[config.mk]
export PLATFORM = asap7
export DESIGN_NAME = mux_n_stream
export DESIGN_NICKNAME = d
export VERILOG_FILES = /design/src/rtl/conv1d_pkg.sv /design/src/rtl/rr_arbiter_n.sv /design/src/rtl/mux_n_stream.sv
export SDC_FILE = /design/constraint.sdc
export NUM_CORES = 1
export LEC_CHECK = 0
export ABC_AREA = 1
export BUFFER_PORTS_ARGS = -buffer_cell BUFx2_ASAP7_75t_R
export CORE_ASPECT_RATIO = 0.7
export CORE_MARGIN = 0.5
export CORE_UTILIZATION = 55
export CORNER = BC
export DETAILED_ROUTE_END_ITERATION = 6
export GPL_TIMING_DRIVEN = 0
export HOLD_SLACK_MARGIN = 12.0
export PLACE_DENSITY_LB_ADDON = 0.15
export SLEW_MARGIN = 20
export SYNTH_ARGS = -nofsm -noshare
export SYNTH_HDL_FRONTEND = slang
export SYNTH_SLANG_ARGS = --single-unit
[constraint.sdc]
# times in ps, capacitances in fF
create_clock -name clk -period 349 [get_ports clk]
set_input_delay 17.45 -clock clk [delete_from_list [all_inputs] [get_ports clk]]
set_output_delay 17.45 -clock clk [all_outputs]
set_load 3 [all_outputs]
[src/rtl/conv1d_pkg.sv]
// ----------------------------------------------------------------------------
// conv1d_pkg
//   Shared definitions for the conv1d core datapath.
//   - MUX_MODE_SEL / MUX_MODE_RR : encodings of the stream mux rr_en input
//   - CONV1D_MUX_N_CH            : channel count of the default mux config
//   - chan_idx_t                 : channel index type for the default config
//   - rr_wrap()                  : single-step modulo used by the arbiter scan
// ----------------------------------------------------------------------------
package conv1d_pkg;

    localparam logic MUX_MODE_SEL = 1'b0;
    localparam logic MUX_MODE_RR  = 1'b1;

    localparam int CONV1D_MUX_N_CH = 4;

    typedef logic [$clog2(CONV1D_MUX_N_CH)-1:0] chan_idx_t;

    // Wraps idx into [0, n) assuming idx < 2*n, which holds for ptr + offset
    // as long as ptr is itself a valid channel index.
    function automatic int rr_wrap(input int idx, input int n);
        return (idx >= n) ? idx - n : idx;
    endfunction

endpackage

[src/rtl/rr_arbiter_n.sv]
// ----------------------------------------------------------------------------
// rr_arbiter_n
//   Combinational round-robin arbiter. Grants the first requesting channel
//   found scanning upward from ptr+1, wrapping at N_CH-1, with ptr itself
//   checked last. The pointer register lives in the parent.
//
//   Ports
//     req      in  [N_CH-1:0]  request vector
//     ptr      in  [SEL_W-1:0] last granted channel
//     en       in              arbitration enable; no grant when low
//     gnt_oh   out [N_CH-1:0]  one-hot grant (zero when no grant)
//     gnt_idx  out [SEL_W-1:0] granted channel index
//     gnt_vld  out             a grant was issued
// ----------------------------------------------------------------------------
module rr_arbiter_n
    import conv1d_pkg::*;
#(
    parameter  int N_CH  = 4,
    localparam int SEL_W = $clog2(N_CH)
) (
    input  logic [N_CH-1:0]  req,
    input  logic [SEL_W-1:0] ptr,
    input  logic             en,
    output logic [N_CH-1:0]  gnt_oh,
    output logic [SEL_W-1:0] gnt_idx,
    output logic             gnt_vld
);

    int               c;
    logic [SEL_W-1:0] ci;

    // Scan offsets from farthest to nearest; the last hit written is the
    // nearest requester after ptr, which is the round-robin winner.
    always_comb begin
        gnt_oh  = '0;
        gnt_idx = '0;
        gnt_vld = 1'b0;
        c       = 0;
        ci      = '0;
        if (en) begin
            for (int k = N_CH; k >= 1; k--) begin
                c  = rr_wrap(int'(ptr) + k, N_CH);
                ci = SEL_W'(c);
                if (req[ci]) begin
                    gnt_oh     = '0;
                    gnt_oh[ci] = 1'b1;
                    gnt_idx    = ci;
                    gnt_vld    = 1'b1;
                end
            end
        end
    end

endmodule

[src/rtl/mux_n_stream.sv]
// ----------------------------------------------------------------------------
// mux_n_stream
//   N-channel valid/ready stream multiplexer with a single registered output
//   stage. The source channel is either an explicit index (select mode) or
//   a fair round-robin choice, chosen per cycle by rr_en. The output stage
//   refills on the same edge it drains, giving one word per cycle.
//
//   Ports
//     clk        in                 clock, rising edge
//     rst_n      in                 asynchronous active-low reset
//     rr_en      in                 0 = select mode, 1 = round-robin mode
//     sel        in  [SEL_W-1:0]    channel index in select mode
//     in_valid   in  [N_CH-1:0]     per-channel valid
//     in_data    in  [N_CH*N_BIT-1:0] packed data, channel k at [k*N_BIT +: N_BIT]
//     in_ready   out [N_CH-1:0]     per-channel ready, one-hot or zero
//     out_valid  out                output register holds a word
//     out_data   out [N_BIT-1:0]    registered data
//     out_ch     out [SEL_W-1:0]    source channel of out_data
//     out_ready  in                 downstream accepts the word
// ----------------------------------------------------------------------------
module mux_n_stream
    import conv1d_pkg::*;
#(
    parameter  int N_BIT = 8,
    parameter  int N_CH  = 4,
    localparam int SEL_W = $clog2(N_CH)
) (
    input  logic                  clk,
    input  logic                  rst_n,
    input  logic                  rr_en,
    input  logic [SEL_W-1:0]      sel,
    input  logic [N_CH-1:0]       in_valid,
    input  logic [N_CH*N_BIT-1:0] in_data,
    output logic [N_CH-1:0]       in_ready,
    output logic                  out_valid,
    output logic [N_BIT-1:0]      out_data,
    output logic [SEL_W-1:0]      out_ch,
    input  logic                  out_ready
);

    // ------------------------------------------------------------------
    // State
    // ------------------------------------------------------------------
    logic             out_valid_q, out_valid_d;
    logic [N_BIT-1:0] out_data_q,  out_data_d;
    logic [SEL_W-1:0] out_ch_q,    out_ch_d;
    logic [SEL_W-1:0] ptr_q,       ptr_d;

    // ------------------------------------------------------------------
    // Combinational signals
    // ------------------------------------------------------------------
    logic [N_CH-1:0][N_BIT-1:0] chan_data;
    logic                       rr_mode;
    logic                       load_en;
    logic                       sel_in_range;
    logic [N_CH-1:0]            arb_oh;
    logic [SEL_W-1:0]           arb_idx;
    logic                       arb_vld;
    logic [N_CH-1:0]            g_oh;
    logic [SEL_W-1:0]           g_idx;
    logic                       g_vld;
    logic                       xfer;

    // Packed-array view of the flat input bus; same bit layout.
    assign chan_data = in_data;
    assign rr_mode   = (rr_en == MUX_MODE_RR);

    rr_arbiter_n #(
        .N_CH (N_CH)
    ) u_arb (
        .req     (in_valid),
        .ptr     (ptr_q),
        .en      (rr_mode),
        .gnt_oh  (arb_oh),
        .gnt_idx (arb_idx),
        .gnt_vld (arb_vld)
    );

    // ------------------------------------------------------------------
    // Grant selection and handshake
    // ------------------------------------------------------------------
    always_comb begin
        load_en      = !out_valid_q || out_ready;
        // Only reachable when N_CH is not a power of two.
        sel_in_range = (int'(sel) < N_CH);

        if (rr_mode) begin
            g_vld = arb_vld;
            g_idx = arb_idx;
            g_oh  = arb_oh;
        end else begin
            g_vld = sel_in_range && in_valid[sel];
            g_idx = sel;
            g_oh  = g_vld ? (N_CH'(1) << sel) : '0;
        end

        // A granted channel is valid by construction, so ready alone
        // completes the transfer condition.
        in_ready = load_en ? g_oh : '0;
        xfer     = load_en && g_vld;
    end

    // ------------------------------------------------------------------
    // Next-state
    // ------------------------------------------------------------------
    always_comb begin
        out_valid_d = out_valid_q;
        out_data_d  = out_data_q;
        out_ch_d    = out_ch_q;
        ptr_d       = ptr_q;

        // Draining with nothing to refill empties the stage; data and
        // channel keep their last values.
        if (load_en) begin
            out_valid_d = g_vld;
        end

        if (xfer) begin
            out_data_d = chan_data[g_idx];
            out_ch_d   = g_idx;
            // Select-mode traffic must not disturb round-robin fairness.
            if (rr_mode) begin
                ptr_d = g_idx;
            end
        end
    end

    // ------------------------------------------------------------------
    // Registers
    // ------------------------------------------------------------------
    always_ff @(posedge clk or negedge rst_n) begin
        if (!rst_n) begin
            out_valid_q <= 1'b0;
            out_data_q  <= '0;
            out_ch_q    <= '0;
            // Parked on the last channel so channel 0 wins the first scan.
            ptr_q       <= SEL_W'(N_CH - 1);
        end else begin
            out_valid_q <= out_valid_d;
            out_data_q  <= out_data_d;
            out_ch_q    <= out_ch_d;
            ptr_q       <= ptr_d;
        end
    end

    assign out_valid = out_valid_q;
    assign out_data  = out_data_q;
    assign out_ch    = out_ch_q;

    // ------------------------------------------------------------------
    // Protocol properties
    // ------------------------------------------------------------------
    a_ready_onehot0: assert property (
        @(posedge clk) disable iff (!rst_n) $onehot0(in_ready)
    );

    a_hold_under_bp: assert property (
        @(posedge clk) disable iff (!rst_n)
        (out_valid_q && !out_ready) |=>
            (out_valid_q && $stable(out_data_q) && $stable(out_ch_q))
    );

endmodule

==> results of run 1 <==
[final timing paths]
check | start | endpoint | slack (ps) | cells past startpoint
setup / recovery | ptr_q[1]$_DFFE_PN1P_ | in_ready[2] | 54 | 12
hold / removal | in_data[0] | out_data[0]$_DFFE_PN0P_ | 12 | 5
setup reg to reg | ptr_q[1]$_DFFE_PN1P_ | out_data[6]$_DFFE_PN0P_ | 55 | 13
hold reg to reg | out_ch[1]$_DFFE_PN0P_ | out_ch[1]$_DFFE_PN0P_ | 48 | 2
max in group asynchronous | rst_n | ptr_q[0]$_DFFE_PN1P_ | 299 | 4
min in group asynchronous | rst_n | out_valid$_DFFE_PN0P_ | 22 | 4
[what timing repair did]
| action | CTS | global route |
|---|---|---|
| setup endpoints to repair | 0 | 0 |
| hold buffers | 13 | 1 |
| hold endpoints to repair | 21 | 1 |
| gates resized for setup | 0 | 0 |
[final cells by class]
type	instances	share of cell area (%)
sequential	13	13.3
tap	44	3.46
buffer	12	4.20
inverter	65	8.21
multi-input combinational	175	55.4
clock buffer	4	0.785
tie	13	1.53
timing repair buffer	67	13.2
[stage by stage]
| step | util [%] | setup slack (ps) | std cells |
|---|---|---|---|
| floorplan | - | 95.2 | 278 |
| global placement | 68.5 | 77.4 | 375 |
| detailed placement | 68.5 | 75.6 | 375 |
| CTS | 70.9 | 56.2 | 392 |
| global route | 71.0 | 45.6 | 393 |
| finish | 71.0 | 54.2 | 393 |
[flip-flops by register name, indices dropped and copies added, names as in the netlist]
| name | flops |
|---|---|
| out_ch | 2 |
| out_data | 8 |
| out_valid | 1 |
| ptr_q | 2 |
[critical path, stage by stage (launching register included)]
cell	delay (ps)
DFFASRHQNx1	63
INVx3	25
NOR2x2	15
NAND2x1	15
NAND2x2	13
NOR2x2	16
INVx3	11
NOR2x2	11
INVx1	11
AO21x1	18
AO21x1	17
AOI21x1	9
BUFx2	18
[metal layers]
metal / global-route usage (%) / share of wire, % / vias to the layer above / routed length [µm]
M3: 19.3 / 44 / 156 / 258
M2: 28.1 / 41 / 1222 / 239
M4: 3.30 / 13 / 37 / 74
M1: - / - / 984 / -
M6: 0 / 0 / 0 / 0
M7: 0 / 0 / - / 0
M5: 1.51 / 2.9 / 0 / 17
[cell usage in the layout (no fill, tap or decap), types with 8 or more instances in the layout]
cell type,instances
NAND2x1,25
DFFASRHQNx1,13
NAND2x2,8
AOI21x1,27
NOR2x2,11
NOR3x1,18
AO21x1,11
INVx1,59
OAI21x1,27
TIEHIx1,13
NOR2x1,18
NAND3x1,12
BUFx2,75
[power by group]
part / leakage, nW / internal [mW] / switching [mW] / total, mW
Combinational: 18.1 / 0.247 / 0.422 / 0.669
Sequential: 1.49 / 0.0933 / 0.0138 / 0.107
Clock: 0.174 / 0.0152 / 0.0182 / 0.0335
Total: 19.8 / 0.355 / 0.454 / 0.810
[logic make-up after synthesis]
logic type	after synthesis	synth area share, %
buffers and inverters	77	15.3
AND/OR/NAND/NOR	104	41.1
AO/OA/AOI/OAI	70	26.6
flip-flops	13	16.3
XOR/XNOR	1	0.532
other	1	0.145
==> flow_metrics.env, run 1 <==
export IMPL_outcome="finished clean"
export IMPL_yosys_top_cells_count="59 x INVx1, 27 x AOI21x1, 27 x OAI21x1, 25 x NAND2x1"
export IMPL_grt_max_degree=14
export IMPL_maxCapViolations=0
export IMPL_hold_violations=0
export IMPL_drt_wl_total_um=589
export IMPL_yosysSeqAreaShare_pct=16.3
export IMPL_yosysWarnings=1
export IMPL_wire_per_inst_um=1.50
export IMPL_syn_avg_cell_area_um2=0.113
export IMPL_yosys_top_cells_area="DFFASRHQNx1 16%, AOI21x1 10%, OAI21x1 10%"
export IMPL_place_area_um2=35.8
export IMPL_holdCritPathClass="in2reg"
export IMPL_finalCritPeriodShare_pct=84.5
export IMPL_period_minus_slack_ps=295
export IMPL_clk_latency_ps=31
export IMPL_synth_seq_cells=13
export IMPL_finalSetupViolations=0
export IMPL_timing_fmax_ghz=3.39
export IMPL_core_area_um2=52.3
export IMPL_cts_setup_buffers=0
export IMPL_drtPass1Iterations=2
export IMPL_grt_setup_unrepaired="no"
export IMPL_num_vias=2399
export IMPL_grt_pass1_wl_um=972
export IMPL_ios=57
export IMPL_synthFlopType="DFFASRHQNx1"
export IMPL_syn_to_final_growth_pct=23.2
export IMPL_fin_skew_ps=2.24
export IMPL_gr_usage_all_layers_pct=10.8
export IMPL_p_per_area_mw_per_mm2=21800
export IMPL_place_congestion=0.529
export IMPL_critical_path_class="reg2out"
export IMPL_drive_gt1_share_pct=33.5
export IMPL_portBuffers=53
export IMPL_tightest_slew_ps=70.3
export IMPL_clock_tree_buffer_depth=2
export IMPL_final_cell_area_um2=37.1
export IMPL_drtIter0Drc=42
export IMPL_leakage_nw=19.8
export IMPL_setup_tns_final_ps=0
export IMPL_syn_area_um2=30.2
export IMPL_die_area_um2=70.9
export IMPL_critical_path_required_ps=332
export IMPL_num_fill_cells=294
export IMPL_ant_nets=0
export IMPL_start_util_pct=57.7
export IMPL_synth_top_area_share_pct=16.3
export IMPL_postSynthCellCount=266
export IMPL_post_dp_hpwl_um=500
export IMPL_vias_per_cell=6.10
export IMPL_async_flop_share_pct=100
export IMPL_synth_most_common_cell="INVx1"
export IMPL_synth_top_cell_by_area="DFFASRHQNx1"
export IMPL_grt_pass1_vias=2243
export IMPL_relSlewSlack_pct=78.0
export IMPL_cts_clk_slew_worst_paths_ps=18
export IMPL_num_antenna_cells=0
export IMPL_yosysUniqueCellTypes=30
export IMPL_htreeDepth=1
export IMPL_multi_input_area_um2=20.6
export IMPL_whs_ps=12.2
export IMPL_cts_root_buf="BUFx2"
export IMPL_die_y_um=7.19
export IMPL_critPathArrivalTime_ps=277
export IMPL_setup_worst_path_end_class="output port"
export IMPL_register_area_um2=4.93
export IMPL_cp_max_fo=8
export IMPL_gr_total_overflow=0
export IMPL_drc=0
export IMPL_p_total_uw=810
export IMPL_cts_buffers=3
export IMPL_drv_slew=0
export IMPL_ir_worst_vdd_v=0.00750
export IMPL_start_kind="register"
export IMPL_fp_row_count=22
export IMPL_cts_tree="done"
export IMPL_fin_nets=392
export IMPL_die_w_um=9.85
export IMPL_cts_sinks=13
(Power assumes the default switching activity.)
==> run 2, diff against run 1 <==
--- a/config.mk
+++ b/config.mk
@@ -5,11 +5,11 @@
 export SDC_FILE = /design/constraint.sdc
 export NUM_CORES = 1
 export LEC_CHECK = 0
-export ABC_AREA = 1
+export ABC_AREA = 0
 export BUFFER_PORTS_ARGS = -buffer_cell BUFx2_ASAP7_75t_R
 export CORE_ASPECT_RATIO = 0.7
 export CORE_MARGIN = 0.5
-export CORE_UTILIZATION = 55
+export CORE_UTILIZATION = 47
 export CORNER = BC
 export DETAILED_ROUTE_END_ITERATION = 6
 export GPL_TIMING_DRIVEN = 0
==> constraint.sdc (replaced) <==
# times in ps, capacitances in fF
create_clock -name clk -period 260 [get_ports clk]
set_input_delay 13 -clock clk [delete_from_list [all_inputs] [get_ports clk]]
set_output_delay 13 -clock clk [all_outputs]
set_load 3 [all_outputs]
==> run 2 against run 1 <==
  * Count of clock-buffer cells in the layout did not move
  * First-iteration DRC count did not move
  * Total power fell by 46%
  * Routed wire length fell by 20%
  * Register-to-register slack got worse by 12 ps
  * Critical path type unchanged
  * Largest cell class unchanged
  * Highest routed layer unchanged
==> flow_metrics.env, run 2 <==
export IMPL_grt_max_degree=14
export IMPL_setup_tns_final_ps=0
export IMPL_crit_chain="BUFx6f > INVx1 > AND3x1 > AO21x1 > AND4x1 > AO21x1 > OA211x2 > BUFx2"
export IMPL_p_per_area_mw_per_mm2=15900
export IMPL_yosysUniqueCellTypes=30
export IMPL_cpPeakStageDelay_ps=43
export IMPL_cp_max_fo=10
export IMPL_cts_setup_buffers=0
export IMPL_portBuffers=53
export IMPL_num_vias=1954
export IMPL_synth_top_cell_by_area="DFFASRHQNx1"
export IMPL_drt_wl_total_um=470
export IMPL_cts_root_buf="BUFx2"
export IMPL_die_w_um=9.05
export IMPL_yosysWarnings=1
export IMPL_grt_pass1_wl_um=750
export IMPL_cts_tree="done"
export IMPL_fin_nets=302
export IMPL_m2_length_um=206
export IMPL_cell_internal_pwr_uw=260
export IMPL_fp_row_count=20
export IMPL_crit_top_cell="AO21x1"
export IMPL_relSlewSlack_pct=84.8
export IMPL_p_sw_share_pct=40.7
export IMPL_die_area_um2=60.0
export IMPL_syn_avg_cell_area_um2=0.116
export IMPL_clock_tree_buffer_depth=2
export IMPL_synth_top_area_share_pct=23.1
export IMPL_yosysSeqAreaShare_pct=23.1
export IMPL_yosys_top_cells_count="34 x INVx1, 26 x AO21x1, 17 x AND2x2, 17 x AOI21x1, 13 x DFFASRHQNx1"
export IMPL_final_common_cell="BUFx2"
export IMPL_gr_usage_all_layers_pct=9.93
export IMPL_register_area_um2=4.93
export IMPL_cts_buffers=3
export IMPL_start_kind="register"
export IMPL_holdPathStages=4
export IMPL_final_cell_area_um2=27.6
export IMPL_cts_sinks=13
export IMPL_place_area_um2=26.9
export IMPL_cts_clk_slew_worst_paths_ps=17
export IMPL_outcome="finished clean"
export IMPL_num_antenna_cells=0
export IMPL_grt_setup_unrepaired="no"
export IMPL_drtPass1Iterations=2
export IMPL_timing_fmax_ghz=4.51
export IMPL_cp_num_buf_inv=3
export IMPL_final_cells=299
export IMPL_postSynthCellCount=184
export IMPL_num_fill_cells=262
export IMPL_synth_seq_cells=13
export IMPL_routed_wl_m3_um=184
export IMPL_pwr_share_clk_pct=9.9
export IMPL_cp_num_cells=8
export IMPL_finalCritPeriodShare_pct=85.3
export IMPL_post_dp_hpwl_um=372
export IMPL_wire_per_inst_um=1.57
export IMPL_yosys_top_cells_area="DFFASRHQNx1 23%, AO21x1 11%, AOI21x1 9.3%"
export IMPL_syn_area_um2=21.3
export IMPL_power_net_switching_uw=178
export IMPL_combPwrFrac_pct=64.4
export IMPL_start_util_pct=49.4
export IMPL_vias_per_cell=6.54
export IMPL_leakage_nw=15.0
export IMPL_clk_latency_ps=30
export IMPL_final_cell_mix="67 x BUFx2, 34 x INVx1, 26 x AO21x1, 17 x AND2x2, 17 x AOI21x1"
export IMPL_drive_gt1_share_pct=43.2
export IMPL_synth_most_common_cell="INVx1"
export IMPL_core_area_um2=43.2
export IMPL_p_total_uw=438
export IMPL_place_congestion=0.561
export IMPL_async_flop_share_pct=100
export IMPL_maxCapViolations=0
export IMPL_ant_nets=0
export IMPL_die_y_um=6.63
export IMPL_finalSetupViolations=0
export IMPL_rrSetupSlack_ps=43
export IMPL_ir_worst_vdd_v=0.00425
export IMPL_critPathTopFamily="buffers and inverters"
export IMPL_multi_input_area_um2=12.7
export IMPL_drc=0
export IMPL_critical_path_required_ps=247
export IMPL_route_m4_wl_um=63
export IMPL_whs_ps=13.6
export IMPL_holdCritPathClass="in2reg"
export IMPL_r2r_cells=9
export IMPL_fin_skew_ps=2.03
export IMPL_drv_slew=0
export IMPL_critPathArrivalTime_ps=209
export IMPL_hold_violations=0
export IMPL_htreeDepth=1
export IMPL_timing_critical_path_slowest_stage_cell="DFFASRHQNx1"
export IMPL_p_seq_share_pct=25.7
export IMPL_largest_reg_flops=8
export IMPL_dp_cells=289
export IMPL_tightest_slew_ps=48.6
export IMPL_syn_to_final_growth_pct=29.5
export IMPL_setup_worst_path_end_class="output port"
export IMPL_ios=57
export IMPL_grt_pass1_vias=1746
export IMPL_drtIter0Drc=42
export IMPL_synthFlopType="DFFASRHQNx1"
export IMPL_gr_total_overflow=0
export IMPL_critical_path_class="reg2out"
export IMPL_period_minus_slack_ps=222
-- run 2: worst paths after layout --
| path | to | startpoint |
|---|---|---|
| worst min register to register | out_data[0]$_DFFE_PN0P_ | out_data[0]$_DFFE_PN0P_ |
| worst max-delay path | in_ready[1] | ptr_q[0]$_DFFE_PN1P_ |
| max in group asynchronous | ptr_q[0]$_DFFE_PN1P_ | rst_n |
| worst max register to register | out_data[6]$_DFFE_PN0P_ | ptr_q[0]$_DFFE_PN1P_ |
| min in group asynchronous | out_ch[0]$_DFFE_PN0P_ | rst_n |
| worst min-delay path | out_data[0]$_DFFE_PN0P_ | in_data[8] |
-- run 2: kinds of logic (layout without fill, tap and decap cells) --
| logic type | Yosys count | after routing | share of synthesized area, % |
|---|---|---|---|
| AOI/OAI and AO/OA | 70 | 70 | 36.8 |
| buffers and inverters | 53 | 116 | 17.2 |
| DFF | 13 | 13 | 23.1 |
| other | 1 | 13 | 0.205 |
| and+or+nand+nor | 47 | 47 | 22.7 |
-- run 2: cell type report --
cell class | instances | area share (%)
Buffer | 17 | 7.40
Clock buffer | 4 | 1.06
Inverter | 36 | 5.92
Multi-Input combinational cell | 117 | 45.9
Sequential cell | 13 | 17.9
Tap cell | 40 | 4.23
Tie cell | 13 | 2.06
Timing Repair Buffer | 59 | 15.6
-- run 2: stage by stage --
step | worst slack, ps | util [%]
global placement | 48.2 | 62.2
floorplan | 58.8 | -
global route | 31.8 | 63.9
detailed placement | 47.8 | 62.2
CTS | 38.8 | 63.9
finish | 38.2 | 63.9
-- run 2: layer usage --
metal	vias to the layer above	GRT usage (%)	part of all wire [%]
M1	765	-	-
M2	1002	27.5	44
M3	154	16.7	39
M4	33	3.05	13
M5	0	1.83	3.2
M6	0	0	0
M7	-	0	0
-- run 2: timing repair --
| action | CTS | global route |
|---|---|---|
| hold endpoints to repair | 16 | 0 |
| resized for setup | 0 | 0 |
| hold buffers | 6 | 0 |
-- run 2: power by group through the flow --
stage                     clock, mW  sequential (mW)  combinational, mW
after floorplan                   0            0.113              0.223
after global placement            0            0.114              0.278
after detailed placement          0            0.114              0.279
after CTS                    0.0443            0.112              0.282
after global routing         0.0472            0.113              0.293
final                        0.0433            0.112              0.282
-- run 2: tightest hold or removal path, stage by stage --
cell and delay [ps]:
BUFx2 11, NAND3x1 7, AO32x1 18, AOI21x1 7
==> run 3, diff against run 2 <==
--- a/config.mk
+++ b/config.mk
@@ -14,7 +14,7 @@
 export DETAILED_ROUTE_END_ITERATION = 6
 export GPL_TIMING_DRIVEN = 0
 export HOLD_SLACK_MARGIN = 12.0
-export PLACE_DENSITY_LB_ADDON = 0.15
+export PLACE_DENSITY = 0.79
 export SLEW_MARGIN = 20
 export SYNTH_ARGS = -nofsm -noshare
 export SYNTH_HDL_FRONTEND = slang
==> run 3 against run 2 <==
  * Count of clock-buffer cells in the layout is the same
  * Core utilization grew 0.54 points
  * Hold slack lost 1.9 ps
  * Non-clock buffer count grew 1
  * Setup slack lost 1.4 ps
  * Global-route usage shrank 0.33 points
  * Via count grew 0.92%
  * Critical endpoint unchanged
  * Sequential cell count is the same
  * Sequential share of layout area shrank 0.15 points
  * First-iteration DRC count shrank 40%
  * Combinational power is essentially flat
==> flow_metrics.env, run 3 (synthesis gave the netlist of run 2 again) <==
export IMPL_drtPass1Iterations=4
export IMPL_startpoint="ptr_q[0]$_DFFE_PN1P_"
export IMPL_grt_pass1_vias=1705
export IMPL_cp_max_fo=10
export IMPL_cts_sinks=13
export IMPL_dp_slack_ps=46.9
export IMPL_drc=0
export IMPL_drt_wl_total_um=468
export IMPL_gr_usage_all_layers_pct=9.59
export IMPL_tightest_slew_ps=50.2
export IMPL_finalSetupViolations=0
export IMPL_fin_nets=303
export IMPL_period_minus_slack_ps=223
export IMPL_start_kind="register"
export IMPL_start_util_pct=49.4
export IMPL_cts_root_buf="BUFx2"
export IMPL_cts_tree="done"
export IMPL_maxCapViolations=0
export IMPL_die_w_um=9.05
export IMPL_clk_latency_ps=31
export IMPL_holdCritPathClass="in2reg"
export IMPL_place_congestion=0.525
export IMPL_num_fill_cells=259
export IMPL_p_per_area_mw_per_mm2=16600
export IMPL_p_total_uw=462
export IMPL_die_y_um=6.63
export IMPL_relSlewSlack_pct=84.3
export IMPL_gr_total_overflow=0
export IMPL_register_area_um2=4.93
export IMPL_outcome="finished clean"
export IMPL_fin_ws_ps=36.8
export IMPL_grt_setup_unrepaired="no"
export IMPL_whs_ps=11.8
export IMPL_final_common_cell="BUFx2"
export IMPL_hold_violations=0
export IMPL_clock_tree_buffer_depth=2
export IMPL_cts_resized=0
export IMPL_core_area_um2=43.2
export IMPL_fin_skew_ps=2.43
export IMPL_post_dp_hpwl_um=368
export IMPL_ir_worst_vdd_v=0.00564
export IMPL_largest_reg_flops=8
export IMPL_leakage_nw=15.2
export IMPL_place_area_um2=26.9
export IMPL_multi_input_area_um2=12.7
export IMPL_syn_to_final_growth_pct=30.6
export IMPL_vias_per_cell=6.57
export IMPL_critPathArrivalTime_ps=210
export IMPL_grt_pass1_wl_um=731
export IMPL_num_antenna_cells=0
export IMPL_timing_fmax_ghz=4.48
export IMPL_ctsHoldBuffers=7
export IMPL_htreeDepth=1
export IMPL_ios=57
export IMPL_setup_worst_path_end_class="output port"
export IMPL_cts_clk_slew_worst_paths_ps=19
export IMPL_drv_slew=0
export IMPL_cts_buffers=3
export IMPL_wire_per_inst_um=1.56
export IMPL_grt_max_degree=14
export IMPL_drive_gt1_share_pct=43.5
export IMPL_critical_path_class="reg2out"
export IMPL_cts_setup_buffers=0
export IMPL_critical_path_required_ps=247
export IMPL_ant_nets=0
export IMPL_final_cells=300
export IMPL_setup_tns_final_ps=0
export IMPL_drtIter0Drc=25
export IMPL_hold_start="in_data[15]"
export IMPL_final_cell_mix="67 x BUFx2, 34 x INVx1, 26 x AO21x1, 17 x AND2x2, 17 x AOI21x1"
export IMPL_final_cell_area_um2=27.8
export IMPL_die_area_um2=60.0
export IMPL_final_core_util_pct=64.5
export IMPL_fp_row_count=20
export IMPL_dp_cells=289
export IMPL_num_vias=1972
export IMPL_portBuffers=53
export IMPL_r2r_start="ptr_q[0]$_DFFE_PN1P_"
export IMPL_finalCritPeriodShare_pct=85.9
==> run 3: path summary, 6_finish.rpt <==
| check | cells after the start | slack (ps) | to |
|---|---|---|---|
| worst max-delay path | 8 | 37 | in_ready[1] |
| worst min-delay path | 4 | 12 | out_data[7]$_DFFE_PN0P_ |
| worst max register to register | 9 | 41 | out_data[6]$_DFFE_PN0P_ |
| worst min register to register | 2 | 49 | out_data[5]$_DFFE_PN0P_ |
| max in group asynchronous | 4 | 217 | ptr_q[1]$_DFFE_PN1P_ |
| min in group asynchronous | 4 | 18 | out_ch[0]$_DFFE_PN0P_ |
==> run 3: cell type report <==
class	instances	share of cell area, %
Clock buffer	4	1.62
Inverter	36	5.87
Multi-Input combinational cell	117	45.5
Tap cell	40	4.19
Buffer	17	7.34
Tie cell	13	2.04
Sequential cell	13	17.7
Timing Repair Buffer	60	15.7
==> run 3: power by group <==
part,switching [mW],internal (mW)
logic,0.144,0.138
clock network,0.0264,0.0414
registers,0.0108,0.101
==> run 3: layer usage <==
layer / share of wire, % / track usage (%) / routed length, µm
M7: 0 / 0 / 0
M6: 0 / 0 / 0
M5: 4.1 / 2.21 / 19
M4: 16 / 3.26 / 74
M3: 42 / 16.7 / 196
M2: 38 / 25.3 / 178
==> run 3: worst max-delay path, cell delays in order (launching register included) <==
cell and delay (ps):
DFFASRHQNx1 44, BUFx6f 19, INVx1 13, AND3x1 19, AO21x1 12, AND4x1 22, AO21x1 13, OA211x2 19
BUFx2 16
